This design was run with modified .lib files in place of the original ASAP7 PDK's. Gate delays, capacitances and power were changed (see the excerpt below), so these are not the results of the original ASAP7. The PDK's .lef, .gds and wire RC files are unchanged.

[src/rtl/keypad_scanner_if.sv]
// Keypad scanner signal bundle: pin side (row sense, column drive) and
// decoder side (accepted codes plus press/release events).
interface keypad_scanner_if;
  logic [3:0] kypd_row_in;
  logic [3:0] kypd_col_drv;
  logic [3:0] kypd_col;
  logic [3:0] kypd_row;
  logic       key_valid;
  logic       key_press;
  logic       key_release;

  modport master (
    input  kypd_row_in,
    output kypd_col_drv, kypd_col, kypd_row, key_valid, key_press, key_release
  );

  modport slave (
    output kypd_row_in,
    input  kypd_col_drv, kypd_col, kypd_row, key_valid, key_press, key_release
  );
endinterface

[src/rtl/keypad_scanner.sv]
// 4x4 keypad front end: column-by-column scan, 2-flop row synchronizer,
// whole-scan debounce, registered column/row codes and event pulses.
module keypad_scanner #(
  parameter int SETTLE_CYCLES  = 3,
  parameter int DEBOUNCE_SCANS = 2
) (
  input logic             cclk,
  input logic             rst,
  keypad_scanner_if.master bus
);
  localparam int CNT_W = $clog2(SETTLE_CYCLES + 1);
  localparam int STB_W = (DEBOUNCE_SCANS < 2) ? 1 : $clog2(DEBOUNCE_SCANS + 1);
  // A candidate is the {column code, row code} pair; all-ones means no key.
  localparam logic [7:0] NONE = 8'hFF;

  typedef enum logic {ST_SCAN, ST_EVAL} state_t;

  logic [3:0]       r_sync1, r_sync2;
  state_t           r_state;
  logic [1:0]       r_col_idx;
  logic [CNT_W-1:0] r_cnt;
  logic [3:0]       r_col_drv;
  logic [7:0]       r_cand, r_prev;
  logic [STB_W-1:0] r_stable;
  logic [3:0]       r_col, r_row;
  logic             r_valid, r_press, r_release;

  logic             w_hit;
  logic             w_last;
  logic [STB_W-1:0] w_stable_nxt;
  logic             w_settled;

  // Two-flop synchronizer on the asynchronous row pins.
  always_ff @(posedge cclk) begin
    if (rst) begin
      r_sync1 <= 4'hF;
      r_sync2 <= 4'hF;
    end else begin
      r_sync1 <= bus.kypd_row_in;
      r_sync2 <= r_sync1;
    end
  end

  // Hit detection and the debounce counter's next value for this EVAL.
  always_comb begin
    w_hit        = r_sync2 inside {4'b1110, 4'b1101, 4'b1011, 4'b0111};
    w_last       = (r_cnt == CNT_W'(SETTLE_CYCLES));
    w_stable_nxt = STB_W'(1);
    if (r_cand == r_prev)
      w_stable_nxt = (r_stable == STB_W'(DEBOUNCE_SCANS)) ? r_stable : r_stable + STB_W'(1);
    w_settled    = (w_stable_nxt == STB_W'(DEBOUNCE_SCANS));
  end

  // Scan/eval FSM with all outputs registered.
  always_ff @(posedge cclk) begin
    if (rst) begin
      r_state   <= ST_SCAN;
      r_col_idx <= 2'd0;
      r_cnt     <= '0;
      r_col_drv <= 4'b1110;
      r_cand    <= NONE;
      r_prev    <= NONE;
      r_stable  <= '0;
      r_col     <= 4'hF;
      r_row     <= 4'hF;
      r_valid   <= 1'b0;
      r_press   <= 1'b0;
      r_release <= 1'b0;
    end else begin
      r_press   <= 1'b0;
      r_release <= 1'b0;
      unique case (r_state)
        ST_SCAN: begin
          if (w_last) begin
            r_cnt <= '0;
            // First hit in column order wins; the drive pattern is the column code.
            if (r_cand == NONE && w_hit)
              r_cand <= {r_col_drv, r_sync2};
            if (r_col_idx == 2'd3) begin
              r_state   <= ST_EVAL;
              r_col_drv <= 4'hF;
            end else begin
              r_col_idx <= r_col_idx + 2'd1;
              r_col_drv <= {r_col_drv[2:0], r_col_drv[3]};
            end
          end else begin
            r_cnt <= r_cnt + CNT_W'(1);
          end
        end
        ST_EVAL: begin
          r_state   <= ST_SCAN;
          r_col_idx <= 2'd0;
          r_cnt     <= '0;
          r_col_drv <= 4'b1110;
          r_cand    <= NONE;
          r_prev    <= r_cand;
          r_stable  <= w_stable_nxt;
          // Release takes priority; a new key is pressed one scan later.
          if (w_settled) begin
            if (r_valid && r_cand != {r_col, r_row}) begin
              r_release <= 1'b1;
              r_valid   <= 1'b0;
            end else if (!r_valid && r_cand != NONE) begin
              r_col   <= r_cand[7:4];
              r_row   <= r_cand[3:0];
              r_valid <= 1'b1;
              r_press <= 1'b1;
            end
          end
        end
      endcase
    end
  end

  assign bus.kypd_col_drv = r_col_drv;
  assign bus.kypd_col     = r_col;
  assign bus.kypd_row     = r_row;
  assign bus.key_valid    = r_valid;
  assign bus.key_press    = r_press;
  assign bus.key_release  = r_release;
endmodule

[src/flat_wrapper.sv]
// flat-port wrapper written by rule: the top's interface ports become plain ports
module keypad_scanner_flat 
#(
  parameter int SETTLE_CYCLES  = 3,
  parameter int DEBOUNCE_SCANS = 2
)
  (cclk, rst, bus_kypd_row_in, bus_kypd_col_drv, bus_kypd_col, bus_kypd_row, bus_key_valid, bus_key_press, bus_key_release);
  keypad_scanner_if bus_i ();
  input logic cclk;
  input logic rst;
  input wire logic [$bits(bus_i.kypd_row_in)-1:0] bus_kypd_row_in;
  output wire logic [$bits(bus_i.kypd_col_drv)-1:0] bus_kypd_col_drv;
  output wire logic [$bits(bus_i.kypd_col)-1:0] bus_kypd_col;
  output wire logic [$bits(bus_i.kypd_row)-1:0] bus_kypd_row;
  output wire logic [$bits(bus_i.key_valid)-1:0] bus_key_valid;
  output wire logic [$bits(bus_i.key_press)-1:0] bus_key_press;
  output wire logic [$bits(bus_i.key_release)-1:0] bus_key_release;
  assign bus_i.kypd_row_in = bus_kypd_row_in;
  assign bus_kypd_col_drv = bus_i.kypd_col_drv;
  assign bus_kypd_col = bus_i.kypd_col;
  assign bus_kypd_row = bus_i.kypd_row;
  assign bus_key_valid = bus_i.key_valid;
  assign bus_key_press = bus_i.key_press;
  assign bus_key_release = bus_i.key_release;
  keypad_scanner #(.SETTLE_CYCLES(SETTLE_CYCLES), .DEBOUNCE_SCANS(DEBOUNCE_SCANS)) u_core (.cclk(cclk), .rst(rst), .bus(bus_i));
endmodule
[config.mk]
export PLATFORM = asap7
export DESIGN_NAME = keypad_scanner_flat
export DESIGN_NICKNAME = d
export VERILOG_FILES = /design/src/rtl/keypad_scanner_if.sv /design/src/rtl/keypad_scanner.sv /design/src/flat_wrapper.sv
export SDC_FILE = /design/constraint.sdc
export NUM_CORES = 1
export LEC_CHECK = 0
export BUFFER_PORTS_ARGS = -buffer_cell BUFx2_ASAP7_75t_R
export CORE_UTILIZATION = 40
export CORNER = TC
export DETAILED_ROUTE_END_ITERATION = 8
export SYNTH_ARGS = -nofsm -noshare
export SYNTH_HDL_FRONTEND = slang
export SYNTH_SLANG_ARGS = --single-unit
export TC_NLDM_LIB_FILES = /design/modified/asap7sc7p5t_AO_RVT_TT_nldm_211120.lib /design/modified/asap7sc7p5t_INVBUF_RVT_TT_nldm_220122.lib /design/modified/asap7sc7p5t_OA_RVT_TT_nldm_211120.lib /design/modified/asap7sc7p5t_SIMPLE_RVT_TT_nldm_211120.lib /design/modified/asap7sc7p5t_SEQ_RVT_TT_nldm_220123.lib
export TNS_END_PERCENT = 30
[constraint.sdc]
# times in ps, capacitances in fF
create_clock -name cclk -period 405 [get_ports cclk]
set_input_delay 40.5 -clock cclk [delete_from_list [all_inputs] [get_ports cclk]]
set_output_delay 40.5 -clock cclk [all_outputs]
set_load 10 [all_outputs]
[asap7_excerpts/config.mk]
# Excerpt of asap7/config.mk
# The design's config.mk overrides what is set with ?=.
export DONT_USE_CELLS          = *x1p*_ASAP7* *xp*_ASAP7*
export DONT_USE_CELLS          += SDF* ICG*
export IO_PLACER_H             ?= M4
export IO_PLACER_V             ?= M5
export PLACE_DENSITY ?= 0.60
export MIN_ROUTING_LAYER       ?= M2
export MIN_CLK_ROUTING_LAYER   ?= M4
export MAX_ROUTING_LAYER       ?= M7
[asap7_excerpts/tech.lef]
# Excerpt of asap7/lef/asap7_tech_1x_201209.lef
LAYER M2
  TYPE ROUTING ;
  DIRECTION HORIZONTAL ;
  WIDTH 0.018 ;
  PITCH 0.045 0.036 ;
END M2
LAYER M3
  TYPE ROUTING ;
  DIRECTION VERTICAL ;
  PITCH 0.036 ;
  WIDTH 0.018 ;
END M3
LAYER M4
  TYPE ROUTING ;
  DIRECTION HORIZONTAL ;
  PITCH 0.048 ;
  WIDTH 0.024 ;
END M4
LAYER M5
  TYPE ROUTING ;
  DIRECTION VERTICAL ;
  PITCH 0.048 ;
  WIDTH 0.024 ;
END M5
LAYER M6
  TYPE ROUTING ;
  DIRECTION HORIZONTAL ;
  PITCH 0.064 ;
  WIDTH 0.032 ;
END M6
LAYER M7
  TYPE ROUTING ;
  DIRECTION VERTICAL ;
  PITCH 0.064 ;
  WIDTH 0.032 ;
  TYPE ROUTING ;
  DIRECTION VERTICAL ;
END M7
# Excerpt of asap7/lef/asap7sc7p5t_28_R_1x_220121a.lef
SITE asap7sc7p5t
  CLASS CORE ;
  SIZE 0.054 BY 0.270 ;
END asap7sc7p5t
[asap7_excerpts/setRC.tcl]
# Excerpt of asap7/setRC.tcl
# Resistance in kohm and capacitance in fF, per um of wire. Final timing uses extracted values instead.
set_layer_rc -layer M2 -resistance 4.62311E-02 -capacitance 1.84542E-01
set_layer_rc -layer M3 -resistance 3.63251E-02 -capacitance 1.53955E-01
set_layer_rc -layer M4 -resistance 2.03083E-02 -capacitance 1.89434E-01
set_layer_rc -layer M5 -resistance 1.93005E-02 -capacitance 1.71593E-01
set_layer_rc -layer M6 -resistance 1.18619E-02 -capacitance 1.76146E-01
set_layer_rc -layer M7 -resistance 1.25311E-02 -capacitance 1.47030E-01
set_wire_rc -signal -resistance 3.23151E-02 -capacitance 1.73323E-01
set_wire_rc -clock -resistance 5.13971E-02 -capacitance 1.44549E-01
[asap7_excerpts/modified/cells.lib]
/* Modified .lib (not the original ASAP7 values) */
/* An excerpt, not the whole library; the values are the modified ones that the flow read. Cells:
   for some kinds of gate, the type with the most instances after synthesis of run 1. Some cells of
   the worst setup path after synthesis of run 1 are included. Delay tables are given for some arcs
   of that path, cut to the rows and columns near its slews and loads. Where several tables fit an
   arc's edges, the slowest sets its delay; tables that set no delay on this path are left out. The
   other tables are samples, cut to their first index points. Units and nominal conditions, the same
   in each file, are given once. Other cells, attributes and tables are omitted. */
/* /design/modified/asap7sc7p5t_AO_RVT_TT_nldm_211120.lib (modified) */
library (asap7sc7p5t_AO_RVT_TT_nldm_211120) {
  delay_model : table_lookup;
  capacitive_load_unit (1,ff);
  leakage_power_unit : "1pW";
  time_unit : "1ps";
  voltage_unit : "1V";
  input_threshold_pct_fall : 50;
  input_threshold_pct_rise : 50;
  nom_voltage : 0.7;
  output_threshold_pct_fall : 50;
  output_threshold_pct_rise : 50;
  slew_lower_threshold_pct_fall : 10;
  slew_lower_threshold_pct_rise : 10;
  slew_upper_threshold_pct_fall : 90;
  slew_upper_threshold_pct_rise : 90;
  lu_table_template (delay_template_7x7_x1) {
    variable_1 : input_net_transition;
    variable_2 : total_output_net_capacitance;
  }
  power_lut_template (power_template_7x7_x1) {
    variable_1 : input_transition_time;
    variable_2 : total_output_net_capacitance;
  }
  cell (AO21x1_ASAP7_75t_R) {
    area : 0.08748;
    leakage_power () {
      value : 89.7864;
    }
    pin (Y) {
      direction : output;
      function : "(A1 * A2) + (B)";
      max_capacitance : 46.08;
      internal_power () {
        related_pin : "B";
        when : "(!A1 * !A2)";
        rise_power (power_template_7x7_x1) {
          index_1 ("5, 10");
          index_2 ("0.72, 1.44");
          values ( \
            "0.138469, 0.144023", \
            "0.132769, 0.13801" \
          );
        }
      }
    }
    pin (A1) {
      direction : input;
      capacitance : 0.550465;
    }
    pin (A2) {
      direction : input;
      capacitance : 0.56432;
    }
    pin (B) {
      direction : input;
      capacitance : 0.56503;
    }
  }
  cell (AO222x2_ASAP7_75t_R) {
    area : 0.17496;
    pin (Y) {
      direction : output;
      function : "(A1 * A2) + (B1 * B2) + (C1 * C2)";
      max_capacitance : 92.16;
      timing () {
        related_pin : "A1";
        timing_sense : positive_unate;
        timing_type : combinational;
        when : "(A2 * B1 * !B2 * C1 * !C2)";
        cell_fall (delay_template_7x7_x1) {
          index_1 ("10, 20, 40");
          index_2 ("1.44, 2.88");
          values ( \
            "61.5497, 67.7561", \
            "64.4433, 70.6261", \
            "69.9149, 76.1194" \
          );
        }
      }
    }
    pin (A1) {
      direction : input;
      capacitance : 0.542479;
    }
    pin (A2) {
      direction : input;
      capacitance : 0.509519;
    }
    pin (B1) {
      direction : input;
      capacitance : 0.538954;
    }
    pin (B2) {
      direction : input;
      capacitance : 0.494056;
    }
    pin (C1) {
      direction : input;
      capacitance : 0.583253;
    }
    pin (C2) {
      direction : input;
      capacitance : 0.540329;
    }
  }
}
/* /design/modified/asap7sc7p5t_INVBUF_RVT_TT_nldm_220122.lib (modified) */
library (asap7sc7p5t_INVBUF_RVT_TT_nldm_211120) {
  lu_table_template (delay_template_7x7_x1) {
    variable_1 : input_net_transition;
    variable_2 : total_output_net_capacitance;
  }
  cell (BUFx2_ASAP7_75t_R) {
    area : 0.0729;
    leakage_power () {
      value : 173.261;
    }
    pin (Y) {
      direction : output;
      function : "A";
      max_capacitance : 92.16;
    }
    pin (A) {
      direction : input;
      capacitance : 0.448794;
    }
  }
  cell (BUFx6f_ASAP7_75t_R) {
    area : 0.1458;
    pin (Y) {
      direction : output;
      function : "A";
      max_capacitance : 184.32;
      timing () {
        related_pin : "A";
        timing_sense : positive_unate;
        timing_type : combinational;
        cell_fall (delay_template_7x7_x1) {
          index_1 ("10, 20");
          index_2 ("5.76, 11.52, 23.04");
          values ( \
            "18.5407, 22.0443, 28.2953", \
            "21.8354, 25.3394, 31.5755" \
          );
        }
      }
    }
    pin (A) {
      direction : input;
      capacitance : 1.01041;
    }
  }
  cell (INVx1_ASAP7_75t_R) {
    area : 0.04374;
    leakage_power () {
      value : 34.788;
    }
    pin (Y) {
      direction : output;
      function : "!A";
      max_capacitance : 46.08;
      timing () {
        related_pin : "A";
        timing_sense : negative_unate;
        timing_type : combinational;
        cell_fall (delay_template_7x7_x1) {
          index_1 ("20, 40, 80, 160");
          index_2 ("0.72, 1.44");
          values ( \
            "12.7337, 16.8516", \
            "16.7189, 22.4565", \
            "21.8705, 29.8846", \
            "28.3733, 39.361" \
          );
        }
      }
    }
    pin (A) {
      direction : input;
      capacitance : 0.657124;
    }
  }
}
/* /design/modified/asap7sc7p5t_OA_RVT_TT_nldm_211120.lib (modified) */
library (asap7sc7p5t_OA_RVT_TT_nldm_211120) {
  lu_table_template (delay_template_7x7_x1) {
    variable_1 : input_net_transition;
    variable_2 : total_output_net_capacitance;
  }
  cell (OAI21x1_ASAP7_75t_R) {
    area : 0.11664;
    leakage_power () {
      value : 107.865;
    }
    pin (Y) {
      direction : output;
      function : "(!A1 * !A2) + (!B)";
      max_capacitance : 46.08;
      timing () {
        related_pin : "A1";
        timing_sense : negative_unate;
        timing_type : combinational;
        cell_rise (delay_template_7x7_x1) {
          index_1 ("5, 10, 20");
          index_2 ("0.72, 1.44");
          values ( \
            "8.57523, 10.9406", \
            "9.83434, 12.2234", \
            "12.446, 14.9591" \
          );
        }
      }
    }
    pin (A1) {
      direction : input;
      capacitance : 1.19027;
    }
    pin (A2) {
      direction : input;
      capacitance : 1.01917;
    }
    pin (B) {
      direction : input;
      capacitance : 1.33824;
    }
  }
}
/* /design/modified/asap7sc7p5t_SIMPLE_RVT_TT_nldm_211120.lib (modified) */
library (asap7sc7p5t_SIMPLE_RVT_TT_nldm_211120) {
  lu_table_template (delay_template_7x7_x1) {
    variable_1 : input_net_transition;
    variable_2 : total_output_net_capacitance;
  }
  power_lut_template (power_template_7x7_x1) {
    variable_1 : input_transition_time;
    variable_2 : total_output_net_capacitance;
  }
  cell (AND2x2_ASAP7_75t_R) {
    area : 0.08748;
    leakage_power () {
      value : 148.288;
    }
    pin (Y) {
      direction : output;
      function : "(A * B)";
      max_capacitance : 92.16;
      timing () {
        related_pin : "A";
        timing_sense : positive_unate;
        timing_type : combinational;
        cell_rise (delay_template_7x7_x1) {
          index_1 ("5, 10, 20");
          index_2 ("1.44, 2.88");
          values ( \
            "21.3875, 25.3314", \
            "22.7207, 26.6527", \
            "25.2616, 29.1868" \
          );
        }
      }
    }
    pin (A) {
      direction : input;
      capacitance : 0.44466;
    }
    pin (B) {
      direction : input;
      capacitance : 0.484216;
    }
  }
  cell (NAND2x1_ASAP7_75t_R) {
    area : 0.08748;
    leakage_power () {
      value : 113.132;
    }
    pin (Y) {
      direction : output;
      function : "(!A) + (!B)";
      max_capacitance : 46.08;
      timing () {
        related_pin : "A";
        timing_sense : negative_unate;
        timing_type : combinational;
        cell_rise (delay_template_7x7_x1) {
          index_1 ("5, 10, 20");
          index_2 ("0.72, 1.44, 2.88");
          values ( \
            "11.9337, 15.3425, 21.9912", \
            "13.9064, 17.4271, 24.0536", \
            "18.1133, 21.5677, 28.2763" \
          );
        }
      }
      internal_power () {
        related_pin : "B";
        rise_power (power_template_7x7_x1) {
          index_1 ("5, 10");
          index_2 ("0.72, 1.44, 2.88");
          values ( \
            "0.24043, 0.249994, 0.25774", \
            "0.230971, 0.238464, 0.247132" \
          );
        }
      }
    }
    pin (A) {
      direction : input;
      capacitance : 0.910968;
    }
    pin (B) {
      direction : input;
      capacitance : 0.911105;
    }
  }
  cell (NOR2x1_ASAP7_75t_R) {
    area : 0.08748;
    leakage_power () {
      value : 89.4485;
    }
    pin (Y) {
      direction : output;
      function : "(!A * !B)";
      max_capacitance : 46.08;
      timing () {
        related_pin : "B";
        timing_sense : negative_unate;
        timing_type : combinational;
        cell_rise (delay_template_7x7_x1) {
          index_1 ("10, 20");
          index_2 ("0.72, 1.44, 2.88");
          values ( \
            "8.35357, 10.9473, 15.8003", \
            "10.559, 13.6097, 18.5958" \
          );
        }
      }
    }
    pin (A) {
      direction : input;
      capacitance : 0.911238;
    }
    pin (B) {
      direction : input;
      capacitance : 0.925634;
    }
  }
  cell (OR2x2_ASAP7_75t_R) {
    area : 0.08748;
    pin (Y) {
      direction : output;
      function : "(A) + (B)";
      max_capacitance : 92.16;
      timing () {
        related_pin : "B";
        timing_sense : positive_unate;
        timing_type : combinational;
        cell_fall (delay_template_7x7_x1) {
          index_1 ("10, 20");
          index_2 ("1.44, 2.88, 5.76, 11.52");
          values ( \
            "24.0987, 27.5225, 33.2169, 43.2571", \
            "27.3217, 30.7461, 36.4453, 46.491" \
          );
        }
      }
    }
    pin (A) {
      direction : input;
      capacitance : 0.476314;
    }
    pin (B) {
      direction : input;
      capacitance : 0.489518;
    }
  }
  cell (OR3x1_ASAP7_75t_R) {
    area : 0.08748;
    leakage_power () {
      value : 116.568;
    }
    pin (Y) {
      direction : output;
      function : "(A) + (B) + (C)";
      max_capacitance : 46.08;
    }
    pin (A) {
      direction : input;
      capacitance : 0.556018;
    }
    pin (B) {
      direction : input;
      capacitance : 0.519878;
    }
    pin (C) {
      direction : input;
      capacitance : 0.520147;
    }
  }
  cell (XNOR2x2_ASAP7_75t_R) {
    area : 0.16038;
    leakage_power () {
      value : 153.749;
    }
    pin (Y) {
      direction : output;
      function : "(A * B) + (!A * !B)";
      max_capacitance : 92.16;
      timing () {
        related_pin : "A";
        timing_sense : positive_unate;
        timing_type : combinational;
        when : "B";
        cell_rise (delay_template_7x7_x1) {
          index_1 ("5, 10");
          index_2 ("1.44, 2.88, 5.76");
          values ( \
            "28.8239, 33.6883, 42.0421", \
            "30.3436, 35.2075, 43.5629" \
          );
        }
      }
    }
    pin (A) {
      direction : input;
      capacitance : 0.778124;
    }
    pin (B) {
      direction : input;
      capacitance : 0.752278;
    }
  }
}
/* /design/modified/asap7sc7p5t_SEQ_RVT_TT_nldm_220123.lib (modified) */
library (asap7sc7p5t_SEQ_RVT_TT_nldm_220123) {
  lu_table_template (delay_template_7x7) {
    variable_1 : input_net_transition;
    variable_2 : total_output_net_capacitance;
  }
  power_lut_template (passive_power_template_7x1) {
    variable_1 : input_transition_time;
  }
  cell (DFFHQNx1_ASAP7_75t_R) {
    area : 0.2916;
    leakage_power () {
      value : 215.953;
    }
    pin (QN) {
      direction : output;
      function : "IQN";
      max_capacitance : 46.08;
      timing () {
        related_pin : "CLK";
        timing_sense : non_unate;
        timing_type : rising_edge;
        cell_rise (delay_template_7x7) {
          index_1 ("5, 10, 20");
          index_2 ("2.88, 5.76, 11.52");
          values ( \
            "66.2613, 81.0328, 107.267", \
            "68.1849, 82.9543, 109.189", \
            "71.8021, 86.5728, 112.807" \
          );
        }
      }
    }
    pin (CLK) {
      direction : input;
      capacitance : 0.351305;
      internal_power () {
        when : "(!D * !QN)";
        fall_power (passive_power_template_7x1) {
          index_1 ("5, 10");
          values ( \
            "0.642697, 0.638854" \
          );
        }
      }
    }
    pin (D) {
      direction : input;
      capacitance : 0.413528;
    }
    ff (IQN,IQNN) {
      clocked_on : "CLK";
      next_state : "!D";
    }
  }
}
(results with the modified .lib)
# Cells and area after synthesis of run 1, for the excerpt's cell types
# synth_cells_by_type
lib_cell	count	total_area_um2
DFFHQNx1	46	13.414
INVx1	32	1.400
AO21x1	18	1.575
NAND2x1	18	1.575
OAI21x1	11	1.283
OR3x1	11	0.962
AND2x2	10	0.875
BUFx2	10	0.729
XNOR2x2	8	1.283
OR2x2	6	0.525
NOR2x1	4	0.350
BUFx6f	3	0.437
AO222x2	1	0.175
other types (12)	49	5.949
total	227	30.531

# Cell delays on the worst setup path before layout of run 1
# OpenSTA, ideal clock, no wires.
# synth_path_start
path_kind	reg-to-reg
launch_clk_at_ps	0.0
# synth_arcs
lib_cell	pins	edge_in_out	input_slew_ps	fanout	load_fF	cell_delay_ps
DFFHQNx1	CLK->QN	rise->rise	0.0	6	3.95	69.8
INVx1	A->Y	rise->fall	51.0	2	1.10	21.5
AO222x2	A1->Y	fall->fall	23.8	2	0.97	63.5
OR5x1	D->Y	fall->fall	20.1	1	0.53	46.7
BUFx3	A->Y	fall->fall	14.7	10	6.19	24.7
BUFx6f	A->Y	fall->fall	17.2	10	9.16	23.0
OR2x2	B->Y	fall->fall	14.1	3	3.19	29.4
NOR2x1	B->Y	fall->rise	17.0	1	0.41	8.7
# synth_capture
arrival_ps	287.2
t_required_ps	383.3
path_slack_ps	96.1

(results with the modified .lib)
==> results of run 1 <==
[Yosys cell counts]
| library cell | number |
|---|---|
| DFFHQNx1 | 46 |
| INVx1 | 32 |
| AO21x1 | 18 |
| NAND2x1 | 18 |
| OAI21x1 | 11 |
| OR3x1 | 11 |
| AND2x2 | 10 |
| AND3x1 | 10 |
| BUFx2 | 10 |
| AOI22x1 | 8 |
| XNOR2x2 | 8 |
| XOR2x2 | 7 |
| OR2x2 | 6 |
| OA211x2 | 5 |
| NOR2x1 | 4 |
| OR4x1 | 4 |
| AO32x1 | 3 |
| BUFx3 | 3 |
| BUFx6f | 3 |
| AND4x1 | 2 |
| AO221x1 | 2 |
| AOI211x1 | 2 |
| OR5x1 | 2 |
| AO222x2 | 1 |
| OA21x2 | 1 |
[flip-flops by register name, indices dropped and copies added (netlist names), 2 cells and up]
name,count
u_core.r_sync2,4
u_core.bus.kypd_row,4
u_core.bus.kypd_col_drv,4
u_core.r_stable,2
u_core.r_cnt,2
u_core.bus.kypd_col,4
u_core.r_sync1,4
u_core.r_cand,8
u_core.r_prev,8
u_core.r_col_idx,2
[per-layer routing]
layer / share of wire / vias to the layer above
M1: - / 786
M2: 0.45 / 976
M3: 0.46 / 55
M4: 0.069 / 12
M5: 0.022 / 0
M6: 0 / 0
M7: 0 / -
[cell families after synthesis]
family	count (synthesis)
compound gates	51
flops	46
xor+xnor	15
buf+inv	48
simple gates	67
[final cells by class]
class | count | area, um^2
well taps | 64 | 1.87
clock inverters | 2 | 0.131
fillers | 387 | 41.5
repair buffers | 27 | 2.07
inverters | 32 | 1.40
flip-flops and latches | 46 | 13.4
clock buffers | 6 | 0.437
multi-input cells | 133 | 14.3
[cells in the final DEF (no fill, tap or decap)]
cell type / count
INVx2: 1
NAND2x1: 18
AND2x2: 10
AND4x1: 2
OR3x1: 11
OA211x2: 5
AND3x1: 10
XOR2x2: 7
OR4x1: 4
BUFx2: 26
OA21x2: 1
BUFx3: 7
AOI22x1: 8
AO222x2: 1
AO221x1: 2
AO32x1: 3
INVx1: 32
OR5x1: 2
OR2x2: 6
NOR2x1: 4
AO21x1: 18
DFFHQNx1: 46
OAI21x1: 11
XNOR2x2: 8
AOI211x1: 2
INVx3: 1
[worst paths after layout]
path	endpoint	slack, ps	cells after the start
hold / removal	u_core.r_sync1[3]	6	2
setup / recovery	u_core.bus.kypd_col[3]	68	6
hold reg to reg	u_core.r_sync2[3]	48	1
setup reg to reg	u_core.bus.kypd_col[3]	68	6
[per-stage QoR]
| stage | power [mW] | setup slack [ps] |
|---|---|---|
| after floorplan | 0.174 | 96.1 |
| after global placement | 0.176 | 80.3 |
| after detailed placement | 0.176 | 75.2 |
| after CTS | 0.224 | 68.6 |
| after global routing | 0.228 | 56.0 |
| final | 0.223 | 68.0 |
[where the power goes]
| part | internal (mW) | total [mW] | leakage, nW | switching, mW |
|---|---|---|---|---|
| logic | 0.00741 | 0.0158 | 19.9 | 0.00838 |
| registers | 0.152 | 0.154 | 9.32 | 0.00212 |
| clock network | 0.0175 | 0.0533 | 0.607 | 0.0358 |
| total | 0.177 | 0.223 | 29.8 | 0.0463 |
[worst register-to-register path: cells and delay by family (launching register included)]
family,cells,stage delay (ps)
buffers and inverters,1,44
AND/OR/NAND/NOR,3,164
flip-flops,1,85
AO/OA/AOI/OAI,2,40
==> flow_summary.ini, run 1 <==
[run_status]
outcome = completed

[clocking]
cts.sinks = 46
cts_tree = built
cts_buffer_depth = 2
cts-root-buf = BUFx2
postCtsSetupBuffers = 0
cts_buffers = 5
clk_latency_ps = 49
postCtsHoldBufs = 0
path_clk_slew_ps = 34
cts-htree-levels = 2
cts_resized = 0

[synthesis]
synth_compound_area_frac = 0.192
syn_area_per_cell_um2 = 0.134
synthDistinctLibCells = 25
synthTopCellsByArea = DFFHQNx1, AO21x1, NAND2x1
synth_comb_area_leader = simple AND/OR/NAND/NOR gates
yosys.area.top_type = DFFHQNx1
syn_nets = 233
yosys.area_share.xor_xnor = 0.0788
ys_ff_latch = 46
synthAdderAreaFrac = 0
synthCells = 227
yosysWarnings = 1
synth_top_area_frac = 0.439
yosys.area_share.simple = 0.197
ys_seq_area_frac = 0.439
netlist_area_um2 = 30.5

[timing]
setup_viol = 0
slew-limit-headroom = 0.628
tns_ps = 0
skew_ps = 5.47
finalCriticalPeriod_ps = 337
hold_violations = 0
fin_hold_ws_ps = 5.59
drv_slew = 0
worstMarginPinSlew_ps = 119
max_freq_ghz = 2.97
rsz0062_at_grt = false
finalCritPeriodShare = 0.832

[final_layout]
final_area_um2 = 33.6
diodes = 0
post-route-util = 0.447
final_cell_count_no_fill = 310
nets = 251
area_delta_synth_final_pct = 10.1
drive_gt1_frac = 0.297

[drt]
drtIter0Drc = 54
m2Wirelength_um = 201
drt-pass1-iter-count = 4
ant_nets = 0
viasPerCell = 5.90
num_vias = 1829
m4_length_um = 31
drcViolationCount = 0
wl_m3_um = 205
routed_wl_um = 449
wl_per_cell_um = 1.45

[worst_setup_path]
crit_type = flip-flop to flip-flop
crit_path_cell_trace = OR4x1, OR5x1, NAND2x1, BUFx3, OAI21x1, AO21x1
crit_buf_inv = 1
end_kind = flip-flop
arrival_ps = 382
crit_family = simple AND/OR/NAND/NOR gates
cp_max_fo = 13
cp_slowest_stage_delay_ps = 85
crit_start = u_core.r_cand[5]
critPathSlowestCell = DFFHQNx1
crit_required_ps = 450
reg2reg_from = u_core.r_cand[5]
start_kind = flip-flop

[global_route]
busiest_layer = M2
use_m3 = 0.0965
grt_usage = 0.0512
grtUsagem2 = 0.117
grt_pass1_vias = 1688
grt_max_degree = 27
grt_use_m4 = 0.0219
overflow = 0
grt_pass1_wl_um = 751

[placement]
placed_area_um2 = 33.0
hpwl_um = 336
placement.io_buffers = 20
dp_cells = 302
gp_congestion = 0.552

[worst_hold_path]
hp-start = bus_kypd_row_in[3]
hold_class = input pin to flip-flop

[run]
maxCapViolCount = 0

[die]
start_util = 0.406
die_y_um = 10.7
die_area_um2 = 115
core_um2 = 75.1
ios = 21
rows = 32
die_w_um = 10.7

[power_and_ir_drop]
powerDensity_nw_per_um2 = 6640
ir_worst_vdd_mv = 1.57
leakagePower_nw = 29.8
Note: power is estimated with default switching activity, not from simulation.
==> run 2, diff against run 1 <==
- ABC_AREA: unset -> 1
- clock period: 405 -> 310 ps (I/O delays scaled with it)
(results with the modified .lib)
==> flow_summary.ini, run 2 <==
[drt]
drt-pass1-iter-count = 2
routed_wl_um = 486
num_vias = 1845
viasPerCell = 5.32
wl_per_cell_um = 1.40
ant_nets = 0
drcViolationCount = 0
drtIter0Drc = 19

[synthesis]
ys_seq_area_frac = 0.404
syn_nets = 256
yosysWarnings = 1
yosys.area.top_type = DFFHQNx1
yosysMostFrequentCell = DFFHQNx1
ys_top_cells_by_count = DFFHQNx1, NOR2x1, INVx1
synthDistinctLibCells = 31
synth_top_area_frac = 0.404
netlist_area_um2 = 33.2
ys_ff_latch = 46
syn_area_per_cell_um2 = 0.133
synthCells = 250
synthTopCellsByArea = DFFHQNx1, NOR2x1, OAI21x1
synthFlopType = DFFHQNx1
async_reset_ff_frac = 0

[worst_hold_path]
hold_class = input pin to flip-flop

[timing]
worstMarginPinSlew_ps = 73.1
fin_hold_ws_ps = 5.38
setup_viol = 0
layout_setup_ws_ps = 32.5
skew_ps = 3.91
tns_ps = 0
slew-limit-headroom = 0.772
finalCritPeriodShare = 0.895
max_freq_ghz = 3.60
finalCriticalPeriod_ps = 278
hold_violations = 0
rsz0062_at_grt = false
drv_slew = 0

[run_status]
outcome = completed

[placement]
hpwl_um = 385
placed_area_um2 = 36.2
place_ws_ps = 35.1
gp_congestion = 0.542
placement.io_buffers = 20
dp_cells = 335

[clocking]
cts.sinks = 46
cts_buffer_depth = 2
cts_buffers = 5
postCtsSetupBuffers = 0
clk_latency_ps = 49
cts-root-buf = BUFx2
path_clk_slew_ps = 33
cts_tree = built
cts-htree-levels = 2

[worst_setup_path]
crit_family = simple AND/OR/NAND/NOR gates
cp_slowest_stage_delay_ps = 84
crit_path_cell_trace = INVx1, NOR2x1, OAI22x1, NOR3x2, NAND2x2, NOR3x2, OAI21x1, NOR2x1, INVx2
end_kind = flip-flop
crit_type = flip-flop to flip-flop
arrival_ps = 315
start_kind = flip-flop
crit_buf_inv = 2
cp_max_fo = 9
critPathSlowestCell = DFFHQNx1
crit_required_ps = 348

[die]
die_y_um = 11.1
core_um2 = 80.8
rows = 33
die_w_um = 11.1
ios = 21
die_area_um2 = 123
start_util = 0.410

[final_layout]
post-route-util = 0.459
final_area_um2 = 37.1
final_cell_count_no_fill = 347
final_cell_mix = DFFHQNx1, NOR2x1, INVx1
drive_gt1_frac = 0.295
mostFrequentLayoutCell = DFFHQNx1
top_regs = u_core.r_cand: 8 flops, u_core.r_prev: 8 flops
area_delta_synth_final_pct = 11.9
diodes = 0
nets = 286

[power_and_ir_drop]
ir_worst_vdd_mv = 1.99
powerDensity_nw_per_um2 = 8490
leakagePower_nw = 32.5
p_total_mw = 0.315

[global_route]
grt_use_m4 = 0.0223
grt_max_degree = 15
busiest_layer = M2
overflow = 0
grt_pass1_wl_um = 815
use_m3 = 0.100
grtUsagem2 = 0.120
grt_usage = 0.0525
grt_pass1_vias = 1785

[run]
maxCapViolCount = 0
## run 2: cells by family after synthesis
family | Yosys count | synth area share
simple gates | 83 | 0.256
buf+inv | 62 | 0.108
xor+xnor | 12 | 0.0598
flops | 46 | 0.404
compound gates | 47 | 0.172
## run 2: worst paths after layout
| kind | slack, ps | start | end | cells after the start |
|---|---|---|---|---|
| setup / recovery | 32 | u_core.r_cand[6] | u_core.bus.kypd_row[3] | 9 |
| hold / removal | 5 | bus_kypd_row_in[2] | u_core.r_sync1[2] | 4 |
| setup reg to reg | 32 | u_core.r_cand[6] | u_core.bus.kypd_row[3] | 9 |
| hold reg to reg | 50 | u_core.r_sync1[2] | u_core.r_sync2[2] | 1 |
## run 2: layout make-up
cell class / instances / area, um^2
Sequential cell: 46 / 13.4
Timing Repair Buffer: 35 / 2.71
Fill cell: 423 / 43.7
Multi-Input combinational cell: 142 / 16.2
Inverter: 50 / 2.30
Tap cell: 66 / 1.92
Clock buffer: 6 / 0.437
Clock inverter: 2 / 0.131
## run 2: routing by layer
layer	routed length, um	vias up
M7	0	-
M4	30	8
M1	-	822
M2	216	973
M6	0	0
M3	232	42
M5	6	0
## run 2: report_power, final
| part | internal, mW | switching, mW | leakage, nW | total [mW] |
|---|---|---|---|---|
| Sequential | 0.200 | 0.00424 | 9.34 | 0.204 |
| Combinational | 0.0173 | 0.0226 | 22.5 | 0.0398 |
| Clock | 0.0229 | 0.0483 | 0.607 | 0.0712 |
| Total | 0.240 | 0.0751 | 32.5 | 0.315 |
## run 2: timing repair
item,in CTS,in global routing
resized for setup,0,0
hold buffers,4,0
endpoints found under the hold margin,4,0
## run 2: worst register-to-register path, stage delays in order, from the launching register on
cell	delay (ps)
DFFHQNx1	84
INVx1	39
NOR2x1	19
OAI22x1	17
NOR3x2	20
NAND2x2	25
NOR3x2	26
OAI21x1	16
NOR2x1	12
INVx2	9
==> run 3, diff against run 2 <==
- PLACE_DENSITY: unset -> 0.61
(results with the modified .lib)
==> flow_summary.ini, run 3 (same netlist as run 2, synthesis figures left out) <==
[timing]
slew-limit-headroom = 0.763
drv_slew = 0
rsz0062_at_grt = false
max_freq_ghz = 3.60
finalCriticalPeriod_ps = 277
finalCritPeriodShare = 0.895
worstMarginPinSlew_ps = 75.9
skew_ps = 4.37
setup_viol = 0
hold_violations = 0
tns_ps = 0

[final_layout]
final_area_um2 = 37.1
drive_gt1_frac = 0.295
mostFrequentLayoutCell = DFFHQNx1
diodes = 0
post-route-util = 0.459
top_regs = u_core.r_cand: 8 flops, u_core.r_prev: 8 flops
nets = 286
final_cell_mix = DFFHQNx1, NOR2x1, INVx1
final_cell_count_no_fill = 347
seqCellArea_um2 = 13.4
area_delta_synth_final_pct = 11.9
fillers = 428
multi_input_area_um2 = 16.2

[die]
die_area_um2 = 123
ios = 21
die_w_um = 11.1
start_util = 0.410
die_y_um = 11.1
core_um2 = 80.8
rows = 33

[worst_hold_path]
holdPathEnd = u_core.r_sync1[2]
hold_class = input pin to flip-flop
hold_depth = 4
hp-start = bus_kypd_row_in[2]

[worst_setup_path]
crit_path_cell_trace = INVx1, NOR2x1, OAI22x1, NOR3x2, NAND2x2, NOR3x2, OAI21x1, NOR2x1, INVx2
reg2reg_depth = 9
r2r_slack_ps = 33
start_kind = flip-flop
reg2reg_to = u_core.bus.kypd_col[3]
end_kind = flip-flop
cp_slowest_stage_delay_ps = 83
arrival_ps = 314
crit_required_ps = 346
crit_family = simple AND/OR/NAND/NOR gates
cp_max_fo = 9
reg2reg_from = u_core.r_cand[1]
crit_type = flip-flop to flip-flop
crit_buf_inv = 2
critPathSlowestCell = DFFHQNx1

[power_and_ir_drop]
ir_worst_vdd_mv = 2.09
leakagePower_nw = 32.5
powerDensity_nw_per_um2 = 8480
p_total_mw = 0.315

[global_route]
grt_max_degree = 15
grtUsagem2 = 0.114
grt_pass1_wl_um = 821
busiest_layer = M2
grt_usage = 0.0524
overflow = 0
grt_pass1_vias = 1790
grt_use_m4 = 0.0204
use_m3 = 0.106

[drt]
num_vias = 1883
viasPerCell = 5.43
wl_per_cell_um = 1.38
drt-pass1-iter-count = 2
drtIter0Drc = 25
routed_wl_um = 479
ant_nets = 0
drcViolationCount = 0

[placement]
placement.io_buffers = 20
gp_congestion = 0.537
hpwl_um = 388
dp_cells = 335
placed_area_um2 = 36.2

[run_status]
outcome = completed

[clocking]
cts_buffer_depth = 2
postCtsSetupBuffers = 0
cts.sinks = 46
postCtsHoldBufs = 4
cts_tree = built
clk_latency_ps = 49
path_clk_slew_ps = 34
cts-root-buf = BUFx2
cts_resized = 0
cts_buffers = 5
cts-htree-levels = 2

[run]
maxCapViolCount = 0
run 3: cell counts in the layout (fill, tap and decap cells not counted):
No cell type changed its count.
run 3: how the worst max path moves through the flow:
stage,start,end,slack (ps),cells after the start
floorplan,u_core.r_cand[6],u_core.bus.kypd_col[3],53,9
CTS,u_core.r_cand[1],u_core.bus.kypd_col[3],32,9
global route,u_core.r_cand[4],u_core.bus.kypd_row[3],19,9
detailed placement,u_core.r_cand[4],u_core.bus.kypd_col[3],36,9
global placement,u_core.r_cand[4],u_core.bus.kypd_row[3],41,9
finish,u_core.r_cand[1],u_core.bus.kypd_col[3],33,9
run 3: metal layers:
| layer | wire length (um) | vias up | part of all wire |
|---|---|---|---|
| M1 | - | 822 | - |
| M2 | 202 | 1004 | 0.42 |
| M3 | 238 | 49 | 0.50 |
| M4 | 31 | 8 | 0.065 |
| M5 | 7 | 0 | 0.015 |
| M6 | 0 | 0 | 0 |
| M7 | 0 | - | 0 |
run 3: final cells by class:
| type | instances | area share |
|---|---|---|
| repair buffers | 35 | 0.0731 |
| flip-flops and latches | 46 | 0.361 |
| multi-input cells | 142 | 0.436 |
| well taps | 66 | 0.0519 |
| clock buffers | 6 | 0.0118 |
| clock inverters | 2 | 0.00354 |
| inverters | 50 | 0.0621 |
run 3: worst register-to-register path: cells and delay by family, from the launching register on:
family / cells / stage delay [ps]
and+or+nand+nor: 5 / 101
DFF: 1 / 83
buffers and inverters: 2 / 47
AOI/OAI and AO/OA: 2 / 34
run 3: power by group:
group	internal, mW	leakage (nW)	total (mW)	switching, mW
logic	0.0172	22.5	0.0397	0.0224
registers	0.200	9.34	0.204	0.00425
clock network	0.0229	0.607	0.0708	0.0480
total	0.240	32.5	0.315	0.0747
run 3: per-stage QoR:
step	hold WS, ps	worst slack (ps)
global placement	48.3	41.0
CTS	3.27	32.1
global route	0.739	18.5
detailed placement	48.8	36.4
floorplan	32.4	52.6
finish	4.95	32.5
